### config.mk
export PLATFORM = asap7
export DESIGN_NAME = seq_mult_hs
export DESIGN_NICKNAME = d
export VERILOG_FILES = /design/src/rtl/mult_pkg.sv /design/src/rtl/seq_mult_hs.sv
export SDC_FILE = /design/constraint.sdc
export NUM_CORES = 1
export LEC_CHECK = 0
export BUFFER_PORTS_ARGS = -buffer_cell BUFx2_ASAP7_75t_R
export CAP_MARGIN = 30
export CORE_AREA = 0.5 0.5 10.2 10.4
export CORNER = TC
export DETAILED_ROUTE_END_ITERATION = 16
export DIE_AREA = 0 0 10.7 10.9
export PLACE_DENSITY = 0.8
export RECOVER_POWER = 50
export SLEW_MARGIN = 20
export SYNTH_ARGS = -nofsm -noshare
export SYNTH_HDL_FRONTEND = slang
export SYNTH_SLANG_ARGS = --single-unit
### constraint.sdc
# times in ps, capacitances in fF
create_clock -name clk -period 430 [get_ports clk]
set_clock_uncertainty 5 [all_clocks]
set_input_delay 43 -clock clk [delete_from_list [all_inputs] [get_ports clk]]
set_output_delay 43 -clock clk [all_outputs]
set_load 2 [all_outputs]
### src/rtl/mult_pkg.sv
// Shared types and helpers for the iterative shift-add multiplier family.
// Holds the controller state encoding and the operand magnitude helper.
package mult_pkg;

    typedef enum logic [1:0] {
        IDLE,
        RUN,
        DONE
    } state_t;

    localparam int DEFAULT_WIDTH = 8;
    localparam int MAG_W         = 32;

    // Caller must pass the operand sign-extended to MAG_W bits whenever is_signed is set.
    function automatic logic [MAG_W-1:0] abs_mag(input logic [MAG_W-1:0] value,
                                                 input logic             is_signed);
        if (is_signed && value[MAG_W-1]) begin
            return ~value + MAG_W'(1);
        end
        return value;
    endfunction

endpackage

### src/rtl/seq_mult_hs.sv
// Radix-2 shift-add multiplier with valid/ready on both sides, signed or unsigned per operation.
// One operation in flight; the product is held in DONE until the sink takes it.
module seq_mult_hs
    import mult_pkg::*;
#(
    parameter int WIDTH = DEFAULT_WIDTH,
    parameter int CNT_W = $clog2(WIDTH + 1)
) (
    input  logic               clk,
    input  logic               reset,
    input  logic               in_valid,
    output logic               in_ready,
    input  logic               in_signed,
    input  logic [WIDTH-1:0]   A,
    input  logic [WIDTH-1:0]   B,
    output logic               out_valid,
    input  logic               out_ready,
    output logic [2*WIDTH-1:0] prod,
    output logic               busy
);

    state_t             state_q, state_d;
    logic [CNT_W-1:0]   cnt_q, cnt_d;
    logic [WIDTH-1:0]   mcand_q, mcand_d;
    logic [2*WIDTH-1:0] work_q, work_d;
    logic               neg_q, neg_d;
    logic [2*WIDTH-1:0] prod_q, prod_d;

    logic [MAG_W-1:0]   aExt, bExt, aMag, bMag;
    logic [WIDTH:0]     partial;
    logic [2*WIDTH:0]   shifted;
    logic [2*WIDTH-1:0] finalVal;
    logic               accept;
    logic               unusedBits;

    // Operand magnitudes; signed operands are widened with their sign first.
    always_comb begin
        if (in_signed) begin
            aExt = MAG_W'($signed(A));
            bExt = MAG_W'($signed(B));
        end else begin
            aExt = MAG_W'(A);
            bExt = MAG_W'(B);
        end
        aMag = abs_mag(aExt, in_signed);
        bMag = abs_mag(bExt, in_signed);
    end

    // work_q holds {accumulator, remaining multiplier bits}; partial carries the add-out bit.
    always_comb begin
        partial  = {1'b0, work_q[2*WIDTH-1:WIDTH]} + (work_q[0] ? {1'b0, mcand_q} : '0);
        shifted  = {partial, work_q[WIDTH-1:0]} >> 1;
        finalVal = neg_q ? -shifted[2*WIDTH-1:0] : shifted[2*WIDTH-1:0];
    end

    assign unusedBits = ^{aMag, bMag, shifted[2*WIDTH]};

    always_comb begin
        state_d   = state_q;
        cnt_d     = cnt_q;
        mcand_d   = mcand_q;
        work_d    = work_q;
        neg_d     = neg_q;
        prod_d    = prod_q;
        in_ready  = 1'b0;
        out_valid = 1'b0;
        busy      = 1'b0;
        accept    = 1'b0;

        case (state_q)
            IDLE: begin
                in_ready = 1'b1;
            end
            RUN: begin
                busy   = 1'b1;
                work_d = shifted[2*WIDTH-1:0];
                cnt_d  = cnt_q - CNT_W'(1);
                if (cnt_q == CNT_W'(1)) begin
                    prod_d  = finalVal;
                    state_d = DONE;
                end
            end
            DONE: begin
                out_valid = 1'b1;
                in_ready  = out_ready;
                if (out_ready && !in_valid) begin
                    state_d = IDLE;
                end
            end
            default: begin
                state_d = IDLE;
            end
        endcase

        // Shared by IDLE and DONE, so a consume and a new accept can share one edge.
        accept = in_ready && in_valid;
        if (accept) begin
            mcand_d = aMag[WIDTH-1:0];
            work_d  = {{WIDTH{1'b0}}, bMag[WIDTH-1:0]};
            neg_d   = in_signed & (A[WIDTH-1] ^ B[WIDTH-1]);
            cnt_d   = CNT_W'(WIDTH);
            state_d = RUN;
        end
    end

    always_ff @(posedge clk or negedge reset) begin
        if (!reset) begin
            state_q <= IDLE;
            cnt_q   <= '0;
            mcand_q <= '0;
            work_q  <= '0;
            neg_q   <= 1'b0;
            prod_q  <= '0;
        end else begin
            state_q <= state_d;
            cnt_q   <= cnt_d;
            mcand_q <= mcand_d;
            work_q  <= work_d;
            neg_q   <= neg_d;
            prod_q  <= prod_d;
        end
    end

    assign prod = prod_q;

endmodule

## Yosys cells after proc, flatten, opt, wreduce, memory -nomap -nowiden

Index checks and enable logic that the tools add are counted.

- Shifts and indexed selects: 0
- Equal/unequal tests: 6
- Bitwise gates (word level): 4
- Magnitude comparators: 0
- Multipliers: 0
- Multiplexer cells: 21
- Add/sub/neg operators: 5
- Div/mod/pow operators: 0
- Reduce and logical (&&, ||, !) cells: 9

Operators with widths:

| operator | number |
|---|---|
| 2-to-1 mux 32 bit | 2 |
| 2-to-1 mux 16 bit | 3 |
| 2-to-1 mux 8 bit | 5 |
| adder 8 x 1 -> 8 bit (second input constant) | 2 |
| negation 16 bit | 1 |
| inverter 8 bit | 2 |
| adder 8 x 8 -> 9 bit | 1 |
| 2-to-1 mux 4 bit | 2 |
| 2-to-1 mux 2 bit | 3 |
| != test 3 bit (second input constant) | 2 |
| one-hot mux 2 bit (3 select lines) | 1 |
| == test 4 x 1 -> 1 bit (second input constant) | 1 |
| logical AND 1 bit | 4 |
| 2-to-1 mux 1 bit | 4 |
| subtractor 4 x 1 -> 4 bit (second input constant) | 1 |
| AND reduction 3 bit | 1 |
| == test 2 x 1 -> 1 bit (second input constant) | 1 |
| == test 2 bit (second input constant) | 1 |
| logical NOT 2 bit | 1 |
| != test 2 bit (second input constant) | 1 |
| one-hot mux 1 bit (2 select lines) | 1 |
| AND reduction 2 bit | 1 |
| nonzero test 2 bit | 1 |
| bitwise AND 1 bit | 1 |
| other kinds (2) | 2 |

- Bits in latches: 0
- Memory bits (read-only): 0
- Memory bits (writable): 0
- Memories kept: 0
- Flip-flop bits (word level): 47

## Logic depth before layout (Yosys ltp)

Gate-level depths: netlist of run 1.

- Depth after elaboration: 6
- Mapped depth: 11
- Gate-level depth less buffers: 11

## Worst setup path before layout of run 1

No wires, ideal clock.

- Path type: register -> register
- Start: register work_q[0]
- End: register prod_q[15] (netlist: prod[15])
- Period minus slack after synthesis: 450.0 ps
- Path buffers: 0
- Setup slack: -20.0 ps
- Arrival time: 436.5 ps
- Required time: 416.5 ps
- Stages on the path, launching flop included: 12
- Path through: DFFASRHQNx1 OR3x1 INVx1 FAx1 OA21x2 OR3x1 AO33x2 AO22x1 OA211x2 OA21x2 OR4x1 OA211x2

- Longest elaborated chain between the ends: 4

RTL lines:

| what | RTL line | source |
|---|---|---|
| start: declaration | seq_mult_hs.sv:25 | `logic [2*WIDTH-1:0] work_q, work_d;` |
| start signal: assignment | seq_mult_hs.sv:118 | `work_q <= work_d;` |
| 2-to-1 mux 8 bit * | seq_mult_hs.sv:51 | `partial = {1'b0, work_q[2*WIDTH-1:WIDTH]} + (work_q[0] ? {1'b0, mcand_q} : '0);` |
| adder 8 x 8 -> 9 bit * | seq_mult_hs.sv:51 |  |
| negation 16 bit | seq_mult_hs.sv:53 | `finalVal = neg_q ? -shifted[2*WIDTH-1:0] : shifted[2*WIDTH-1:0];` |
| 2-to-1 mux 16 bit * | seq_mult_hs.sv:53 |  |
| end signal: assignment | seq_mult_hs.sv:120 | `prod_q <= prod_d;` |
| end: declaration | seq_mult_hs.sv:27 | `logic [2*WIDTH-1:0] prod_q, prod_d;` |

Every way passes the cells marked *; elsewhere a longest branch is shown, timed or not.
A chain may end at the register's enable or synchronous reset.

## Final worst setup path of run 1

Ends and elaborated chain as after synthesis.

==> results_dict.tcl, run 1 <==
set metrics [dict create \
    outcome "complete, no violations" \
    worst-setup-path-type "flop to flop" \
    hold_path.class "input port to flop" \
    dieArea_um2 117 \
    grt_first_pass_wirelength_mm 1.42 \
    fin_crit_sh_pct 99.9 \
    cts-root-buf "BUFx2_ASAP7_75t_R" \
    mostFrequentLayoutCells "47 x BUFx2_ASAP7_75t_R, 47 x DFFASRHQNx1_ASAP7_75t_R, 47 x TIEHIx1_ASAP7_75t_R" \
    cts.sinks 47 \
    remaining_drc_errors 0 \
    critPathArrivalTime_ps 478 \
    timing.critical_path.slowest_cell_delay_ps 69 \
    cts-buffers-inserted 5 \
    placed_area_um2 54.7 \
    numPortBuffers 39 \
    critical_path.reg2reg.startpoint "work_q[0]" \
    power_density_mw_per_mm2 17700 \
    post_synth_main_area_contributors "DFFASRHQNx1_ASAP7_75t_R 37%, AO21x1_ASAP7_75t_R 7.4%, XOR2x2_ASAP7_75t_R 6.2%" \
    io_pins 40 \
    syn-instance-count 357 \
    timing.slew.headroom_pct 37.5 \
    cts.clk_slew.worst_paths_ps 42 \
    synth.largest_area_cell "DFFASRHQNx1_ASAP7_75t_R" \
    setup_ws_ps 0.417 \
    power.ir.vdd_worst_mv 5.49 \
    cts_tree "built" \
    final_design_area_no_fill_um2 55.4 \
    area_delta_synth_final_pct 13.6 \
    hold_path_startpoint "A[6]" \
    crit_required_ps 479 \
    regArea_um2 17.8 \
    critPathLaunchType "flop" \
    hold_depth 3 \
    final_core_utilization_pct 59.3 \
    cpLargestDelayFamily "compound AO/OA/AOI/OAI gates" \
    routed_wl_um 843 \
    routabilityCongestion 0.520 \
    coreArea_um2 93.4 \
    vias_in_the_first_global_route 3126 \
    fin_hold_ws_ps 4.81 \
    worst_path_most_repeated_cell "OA211x2_ASAP7_75t_R" \
    n_fill_cell 494 \
    largest_net_degree_at_the_start_of_global_routing 48 \
    grt_overflow_total 0 \
    grt_use_total_pct 9.26 \
    viasPerCell 6.73 \
    cts.htree.levels 2 \
    ctsLongestPathBuffers 2 \
    drt_iter0_markers 89 \
    num_rows 36 \
    yosys.cell_types.count 37 \
    die_x_um 10.7 \
    rrSetupSlack_ps 0.4 \
    firstDrtPassIters 4 \
    sum_of_net_half_perimeters_after_detailed_placement_um 640 \
    drv_cap 0 \
    portion_of_synthesized_cell_area_occupied_by_the_leading_cell_type_pct 36.5 \
    via_count 3439 \
    finalSetupViolations 0 \
    crit_path_max_fanout 5 \
    tightest_slew_ps 200 \
    avgSynthCellArea_um2 0.137 \
    cellLeakagePower_nw 37.1 \
    final_nets 461 \
    rr_endpoint "prod[15]" \
    cp-end-kind "flop" \
    buf_inv_stages_crit_path 1 \
    place_worst_setup_slack_ps 5.82 \
    floorplan.initialDensity_pct 52.2 \
    min_to "mcand_q[7]" \
    grt_setup_unrepaired "true" \
    reg2regPathDepth 11 \
    worstPathCellList "OR3x1, INVx1, FAx1, AO21x1, AO221x1, AO33x2, AO22x1, OA211x2, OA21x2, OR4x1, OA211x2" \
    diodes 0 \
    multi_input_area_um2 27.4 \
    postSynthRegisterBits 47 \
    seq_area_frac_synth_pct 36.5 \
    yosys_warnings 1 \
    antenna_violating_nets_post_route 0 \
    timing_hold_violations_final 0 \
    period_needed_ps 430 \
    final-max-slew-violation-count 0 \
    insertion_delay_ps 56 \
    vertical_die_dimension_um 10.9 \
    slowest_stage "DFFASRHQNx1_ASAP7_75t_R" \
    avgRoutedWirePerCell_um 1.65 \
    drive_above_1_share_pct 35.8 \
    count_of_instances_resized_after_the_clock_tree_is_built 0 \
    syn-cell-area_um2 48.8 \
    achievable-frequency_mhz 2330 \
]
## worst max path at each step
stage | from | end | slack [ps] | cells past startpoint
after CTS | work_q[0] | prod[15] | 0.04 | 11
after detailed placement | work_q[0] | prod[15] | 6 | 11
final | work_q[0] | prod[15] | 0.4 | 11
after global placement | mcand_q[0] | prod[15] | 13 | 11
after floorplan | work_q[0] | prod[15] | -5 | 11
after global routing | work_q[0] | prod[15] | -7 | 11
## through the flow
| step | total power [mW] | cells | setup TNS, ps |
|---|---|---|---|
| 5_1_grt | 1.02 | 511 | -7.35 |
| 4_1_cts | 0.979 | 509 | 0 |
| 3_5_place_dp | 0.928 | 501 | 0 |
| 2_1_floorplan | 0.848 | 403 | -5.43 |
| 6_report | 0.980 | 511 | 0 |
| 3_3_place_gp | 0.917 | 501 | 0 |
## worst reg2reg max path, delay by kind of cell (launching register included)
kind	cells	stage delay (ps)
compound gates	7	233
fa+ha+maj	1	35
flops	1	69
buf+inv	1	15
simple gates	2	69
## registers in the layout (all words and copies together) (netlist names)
| name | count |
|---|---|
| prod | 16 |
| state_q | 2 |
| cnt_q | 4 |
| neg_q | 1 |
| work_q | 16 |
| mcand_q | 8 |
## routing by layer
layer	vias up	track usage (%)	routed length [um]
M3	197	18.3	431
M4	18	1.77	67
M2	1891	23.7	333
M1	1333	-	-
M5	0	1.63	11
M7	-	0	0
M6	0	0	0
## cells in the mapped netlist (all sizes together)
library cell,instances
NOR2,11
TIEHI,1
OR4,6
OA211,10
NAND2,16
OR2,13
INV,33
AO31,1
AO221,3
OA22,1
AO33,1
BUF,25
NAND3,3
AND4,4
AO21,41
XNOR2,17
OAI22,5
DFFASRHQN,47
AOI21,3
XOR2,19
AOI22,1
AND2,7
OR5,2
FA,1
AO22,1
OAI21,17
OA21,22
MAJ,1
AND3,23
OR3,22
## where the power goes
group	switching, mW	internal (mW)
logic	0.299	0.331
clock network	0.0413	0.0141
registers	0.0755	0.218
total	0.416	0.564
## cell families (layout without fill, tap and decap cells)
group / after synthesis / after routing / share of synthesized area [%]
flops: 47 / 47 / 36.5
other cells: 1 / 47 / 0.0897
xor+xnor: 36 / 36 / 11.9
fa+ha+maj: 2 / 2 / 0.687
buf+inv: 58 / 94 / 7.29
compound gates: 106 / 106 / 23.2
simple gates: 107 / 107 / 20.4
## what timing repair did
action,4_1_cts,5_1_grt
endpoints found under the hold margin,1,2
setup buffers,0,0
pin swaps,2,0
hold buffers,1,2
endpoints found under the setup margin,1,1
## area by class of cell
cell class / count / area share, %
clock inverter: 2 / 0.289
tie: 47 / 3.71
tap: 72 / 3.79
clock buffer: 5 / 0.658
timing repair buffer: 54 / 7.42
multi-input combinational: 251 / 49.4
sequential: 47 / 32.1
inverter: 33 / 2.63
No activity file was read; power rests on OpenSTA's default activity.
==> run 2: changes to the inputs <==
--- a/config.mk
+++ b/config.mk
@@ -11,8 +11,11 @@
 export CORNER = TC
 export DETAILED_ROUTE_END_ITERATION = 16
 export DIE_AREA = 0 0 10.7 10.9
+export GPL_ROUTABILITY_DRIVEN = 0
+export GPL_TIMING_DRIVEN = 0
 export PLACE_DENSITY = 0.8
 export RECOVER_POWER = 50
+export SETUP_SLACK_MARGIN = 20.0
 export SLEW_MARGIN = 20
 export SYNTH_ARGS = -nofsm -noshare
 export SYNTH_HDL_FRONTEND = slang
==> results_dict.tcl, run 2 (synthesis results as in run 1) <==
set metrics [dict create \
    remaining_drc_errors 0 \
    cts.sinks 47 \
    worst_setup_path_startpoint "work_q[0]" \
    power.ir.vdd_worst_mv 5.69 \
    final_nets 483 \
    p_total_mw 1.06 \
    share_seq_of_total_power_pct 25.2 \
    num_rows 36 \
    avgRoutedWirePerCell_um 1.67 \
    slowest_stage "DFFASRHQNx1_ASAP7_75t_R" \
    drive_above_1_share_pct 39.4 \
    grt_first_pass_wirelength_mm 1.49 \
    regArea_um2 17.8 \
    vias_in_the_first_global_route 3323 \
    die_x_um 10.7 \
    mostFrequentLayoutCells "61 x BUFx2_ASAP7_75t_R, 47 x DFFASRHQNx1_ASAP7_75t_R, 47 x TIEHIx1_ASAP7_75t_R" \
    grt_setup_unrepaired "true" \
    critPathLaunchType "flop" \
    cts_tree "built" \
    diodes 0 \
    ctsLongestPathBuffers 2 \
    cp-end-kind "flop" \
    outcome "finished, violations left" \
    violations "negative setup slack" \
    worst_path_most_repeated_cell "OA211x2_ASAP7_75t_R" \
    timing_hold_violations_final 0 \
    io_pins 40 \
    grt_overflow_total 0 \
    hold_path.class "input port to flop" \
    cts-buffers-inserted 5 \
    p_switching_uw 436 \
    fin_crit_sh_pct 103 \
    setup_ws_ps -14.7 \
    grt_use_total_pct 9.76 \
    largest_net_degree_at_the_start_of_global_routing 48 \
    combinationalPowerShare_pct 68.5 \
    routed_wl_um 892 \
    cts.htree.levels 2 \
    final_common_cell "BUFx2_ASAP7_75t_R" \
    reg2regPathDepth 11 \
    worst-setup-path-type "flop to flop" \
    sum_of_net_half_perimeters_after_detailed_placement_um 666 \
    multi_input_area_um2 27.5 \
    area_delta_synth_final_pct 18.5 \
    viasPerCell 6.80 \
    netSwitchingFraction_pct 41.3 \
    timing.critical_path.slowest_cell_delay_ps 81 \
    achievable-frequency_mhz 2250 \
    final-max-slew-violation-count 0 \
    power_density_mw_per_mm2 18300 \
    cellLeakagePower_nw 40.2 \
    numPortBuffers 38 \
    cts.clk_slew.worst_paths_ps 43 \
    placed_area_um2 55.7 \
    timing.slew.headroom_pct 31.7 \
    critPathArrivalTime_ps 496 \
    rr_endpoint "prod[15]" \
    share_clk_of_total_power_pct 6.3 \
    cts-root-buf "BUFx2_ASAP7_75t_R" \
    dieArea_um2 117 \
    firstDrtPassIters 4 \
    drv_cap 0 \
    rrSetupSlack_ps -15 \
    finalSetupViolations 1 \
    worstPathCellList "OR3x1, INVx1, FAx1, AO21x1, AO221x1, AO33x2, AO22x1, OA211x2, OA21x2, OR4x1, OA211x2" \
    antenna_violating_nets_post_route 0 \
    n_fill_cell 507 \
    floorplan.initialDensity_pct 52.2 \
    drt_iter0_markers 123 \
    crit_path_max_fanout 5 \
    crit_required_ps 482 \
    critical_path.reg2reg.startpoint "work_q[0]" \
    period_needed_ps 445 \
    crit_end "prod[15]" \
    coreArea_um2 93.4 \
    via_count 3631 \
    vertical_die_dimension_um 10.9 \
    insertion_delay_ps 59 \
    tightest_slew_ps 219 \
    final_design_area_no_fill_um2 57.8 \
    internal_portion_of_total_power_uw 620 \
]
run 2: worst min-delay path by stage:
stage,startpoint,endpoint,cells past startpoint
6_report,B[0],work_q[0],2
5_1_grt,A[6],mcand_q[7],3
2_1_floorplan,reset,cnt_q[0],0
3_3_place_gp,mcand_q[7],mcand_q[7],1
4_1_cts,B[0],work_q[0],2
3_5_place_dp,mcand_q[7],mcand_q[7],1
run 2: routing by layer:
layer | track usage (%) | wire length (um) | vias to the layer above
M5 | 1.77 | 13 | 0
M3 | 20.5 | 460 | 232
M6 | 0 | 0 | 0
M1 | - | - | 1379
M7 | 0 | 0 | -
M2 | 23.5 | 337 | 1997
M4 | 1.56 | 79 | 23
run 2: per-stage QoR:
step                      worst slack (ps)  TNS (ps)  hold WS [ps]  utilization [%]  cells
after floorplan                      -5.08     -5.08          16.8                -    403
after global routing                 -25.2     -45.1          1.05             61.9    534
after global placement               -24.3     -33.0          62.5             59.6    513
final                                -14.7     -14.7          3.98             61.9    534
after CTS                            -10.4     -10.4          3.28             61.5    531
after detailed placement             -25.2     -35.1          63.8             59.6    513
run 2: critical path, delay by kind of cell (launching register included):
kind | cells | cell delay, ps
DFF | 1 | 81
buffers and inverters | 1 | 16
AOI/OAI and AO/OA | 7 | 233
adders and majority gates | 1 | 35
and+or+nand+nor | 2 | 74
run 2: power by group through the flow:
| stage | registers [mW] | clock network [mW] | logic (mW) |
|---|---|---|---|
| after global routing | 0.270 | 0.0703 | 0.755 |
| after CTS | 0.265 | 0.0673 | 0.706 |
| final | 0.266 | 0.0667 | 0.723 |
| after detailed placement | 0.272 | 0 | 0.667 |
| after global placement | 0.271 | 0 | 0.657 |
| after floorplan | 0.265 | 0 | 0.583 |
run 2: repair_timing:
item,4_1_cts,5_1_grt
hold endpoints to repair,2,0
pin swaps,9,4
resized for setup,4,1
endpoints found under the setup margin,5,7
hold buffers,2,0
cloned,0,0
setup buffers,8,3
run 2: final cells by class:
cell class	count	area share [%]
inverter	33	2.55
multi-input combinational	251	47.6
clock inverter	2	0.328
buffer	25	3.73
sequential	47	30.8
clock buffer	6	0.933
timing repair buffer	51	6.81
tie	47	3.56
tap	72	3.63
==> run 3: changes to the inputs <==
--- a/config.mk
+++ b/config.mk
@@ -7,13 +7,14 @@
 export LEC_CHECK = 0
 export BUFFER_PORTS_ARGS = -buffer_cell BUFx2_ASAP7_75t_R
 export CAP_MARGIN = 30
-export CORE_AREA = 0.5 0.5 10.2 10.4
+export CORE_AREA = 0.5 0.5 10.1 10.3
 export CORNER = TC
+export CTS_BUF_LIST = BUFx8_ASAP7_75t_R
 export DETAILED_ROUTE_END_ITERATION = 16
-export DIE_AREA = 0 0 10.7 10.9
+export DIE_AREA = 0 0 10.6 10.8
 export GPL_ROUTABILITY_DRIVEN = 0
 export GPL_TIMING_DRIVEN = 0
-export PLACE_DENSITY = 0.8
+export PLACE_DENSITY = 0.81
 export RECOVER_POWER = 50
 export SETUP_SLACK_MARGIN = 20.0
 export SLEW_MARGIN = 20
==> results_dict.tcl, run 3 (synthesis results as in run 1) <==
set metrics [dict create \
    mostFrequentLayoutCells "54 x BUFx2_ASAP7_75t_R, 47 x DFFASRHQNx1_ASAP7_75t_R, 47 x TIEHIx1_ASAP7_75t_R" \
    tightest_slew_ps 209 \
    viasPerCell 6.60 \
    crit_required_ps 469 \
    avgRoutedWirePerCell_um 1.68 \
    vertical_die_dimension_um 10.8 \
    grt_first_pass_wirelength_mm 1.48 \
    grt_overflow_total 0 \
    diodes 0 \
    via_count 3525 \
    achievable-frequency_mhz 2280 \
    cts.clk_slew.worst_paths_ps 18 \
    m3RoutedLength_um 458 \
    outcome "finished, violations left" \
    grt_setup_unrepaired "true" \
    final-max-slew-violation-count 0 \
    drt_iter0_markers 79 \
    largest_net_degree_at_the_start_of_global_routing 48 \
    cts-buffers-inserted 5 \
    crit_path_max_fanout 4 \
    slowest_stage "DFFASRHQNx1_ASAP7_75t_R" \
    timing.slew.headroom_pct 34.6 \
    drive_above_1_share_pct 39.6 \
    buf_inv_stages_crit_path 1 \
    sum_of_net_half_perimeters_after_detailed_placement_um 672 \
    routed_wl_um 895 \
    rrSetupSlack_ps -8 \
    firstDrtPassIters 3 \
    vias_in_the_first_global_route 3241 \
    critPathLaunchType "flop" \
    m2_length_um 346 \
    timing_hold_violations_final 0 \
    violations "negative setup slack" \
    power.ir.vdd_worst_mv 5.28 \
    die_x_um 10.6 \
    final_nets 484 \
    floorplan.initialDensity_pct 52.5 \
    hold_path.class "input port to flop" \
    area_delta_synth_final_pct 19.5 \
    coreArea_um2 92.9 \
    setup_ws_ps -8.04 \
    cp-end-kind "flop" \
    dieArea_um2 114 \
    power_density_mw_per_mm2 18400 \
    cpLargestDelayFamily "compound AO/OA/AOI/OAI gates" \
    critPathArrivalTime_ps 477 \
    m4WireLength_um 75 \
    cts-root-buf "BUFx8_ASAP7_75t_R" \
    insertion_delay_ps 50 \
    period_needed_ps 438 \
    worst_path_most_repeated_cell "OA211x2_ASAP7_75t_R" \
    cts_tree "built" \
    place_worst_setup_slack_ps -30.5 \
    grt_use_total_pct 10.1 \
    remaining_drc_errors 0 \
    worstPathCellList "OR3x1, INVx2, FAx1, AO21x1, AO221x1, AO33x2, AO22x1, OA211x2, OA21x2, OR4x1, OA211x2" \
    timing.critical_path.slowest_cell_delay_ps 69 \
    fin_hold_ws_ps 14.7 \
    worst-setup-path-type "flop to flop" \
    cts-hold-fix-buffers 0 \
    num_rows 36 \
    fin_crit_sh_pct 102 \
    finalSetupViolations 1 \
    io_pins 40 \
    cellLeakagePower_nw 41.5 \
    numPortBuffers 38 \
    ctsLongestPathBuffers 2 \
    cts.htree.levels 2 \
    cts.sinks 47 \
    antenna_violating_nets_post_route 0 \
    drv_cap 0 \
    final_common_cell "BUFx2_ASAP7_75t_R" \
]
==> run 3: through the flow <==
stage	setup TNS, ps	std cells	total power, mW	utilization (%)	instance area (um2)
after floorplan	-5.08	403	0.848	-	50.8
after global placement	-31.8	513	0.927	59.9	55.7
after detailed placement	-52.9	513	0.939	59.9	55.7
after CTS	-7.45	527	1.05	62.0	57.6
after global routing	-29.8	534	1.11	62.8	58.3
final	-8.04	534	1.07	62.8	58.3
==> run 3: report_power, final <==
part	switching, mW	internal (mW)	leakage [nW]
combinational	0.341	0.370	31.7
clock	0.0450	0.0493	1.59
sequential	0.0472	0.220	8.24
total	0.434	0.640	41.5
==> run 3: path summary, 6_finish.rpt <==
kind                             from          to  cells after the start
hold reg to reg            mcand_q[7]  mcand_q[7]                      1
setup / recovery            work_q[0]    prod[15]                     11
hold / removal              out_ready  state_q[1]                      3
min in group asynchronous       reset     prod[0]                      1
max in group asynchronous       reset  work_q[15]                      1
setup reg to reg            work_q[0]    prod[15]                     11
==> run 3: worst register-to-register path, delay by kind of cell, from the launching register on <==
| family | cells | stage delay (ps) |
|---|---|---|
| DFF | 1 | 69 |
| adders and majority gates | 1 | 30 |
| buffers and inverters | 1 | 13 |
| AOI/OAI and AO/OA | 7 | 237 |
| and+or+nand+nor | 2 | 79 |
==> run 3: final cells by class <==
| cell class | instances | area [um2] |
|---|---|---|
| plain buffers | 25 | 2.16 |
| clock buffers | 6 | 1.05 |
| repair buffers | 52 | 3.99 |
| flip-flops and latches | 47 | 17.8 |
| fillers | 501 | 34.6 |
| multi-input cells | 251 | 27.5 |
| tie cells | 47 | 2.06 |
| well taps | 72 | 2.10 |
| inverters | 33 | 1.49 |
| clock inverters | 1 | 0.117 |
==> run 3: metal layers <==
metal  GRT usage [%]  up-vias  share of wire, %
M7                 0        -                 0
M6                 0        0                 0
M5              1.62        0               1.6
M4              1.71       19               8.4
M3              20.9      209                51
M2              24.8     1918                39
M1                 -     1379                 -
==> run 3: repair_timing <==
action                                  CTS  global route
endpoints found under the setup margin    5             5
resized for setup                         2             3
setup buffers                             7             7
pin swaps                                 5             7
hold endpoints to repair                  0             0
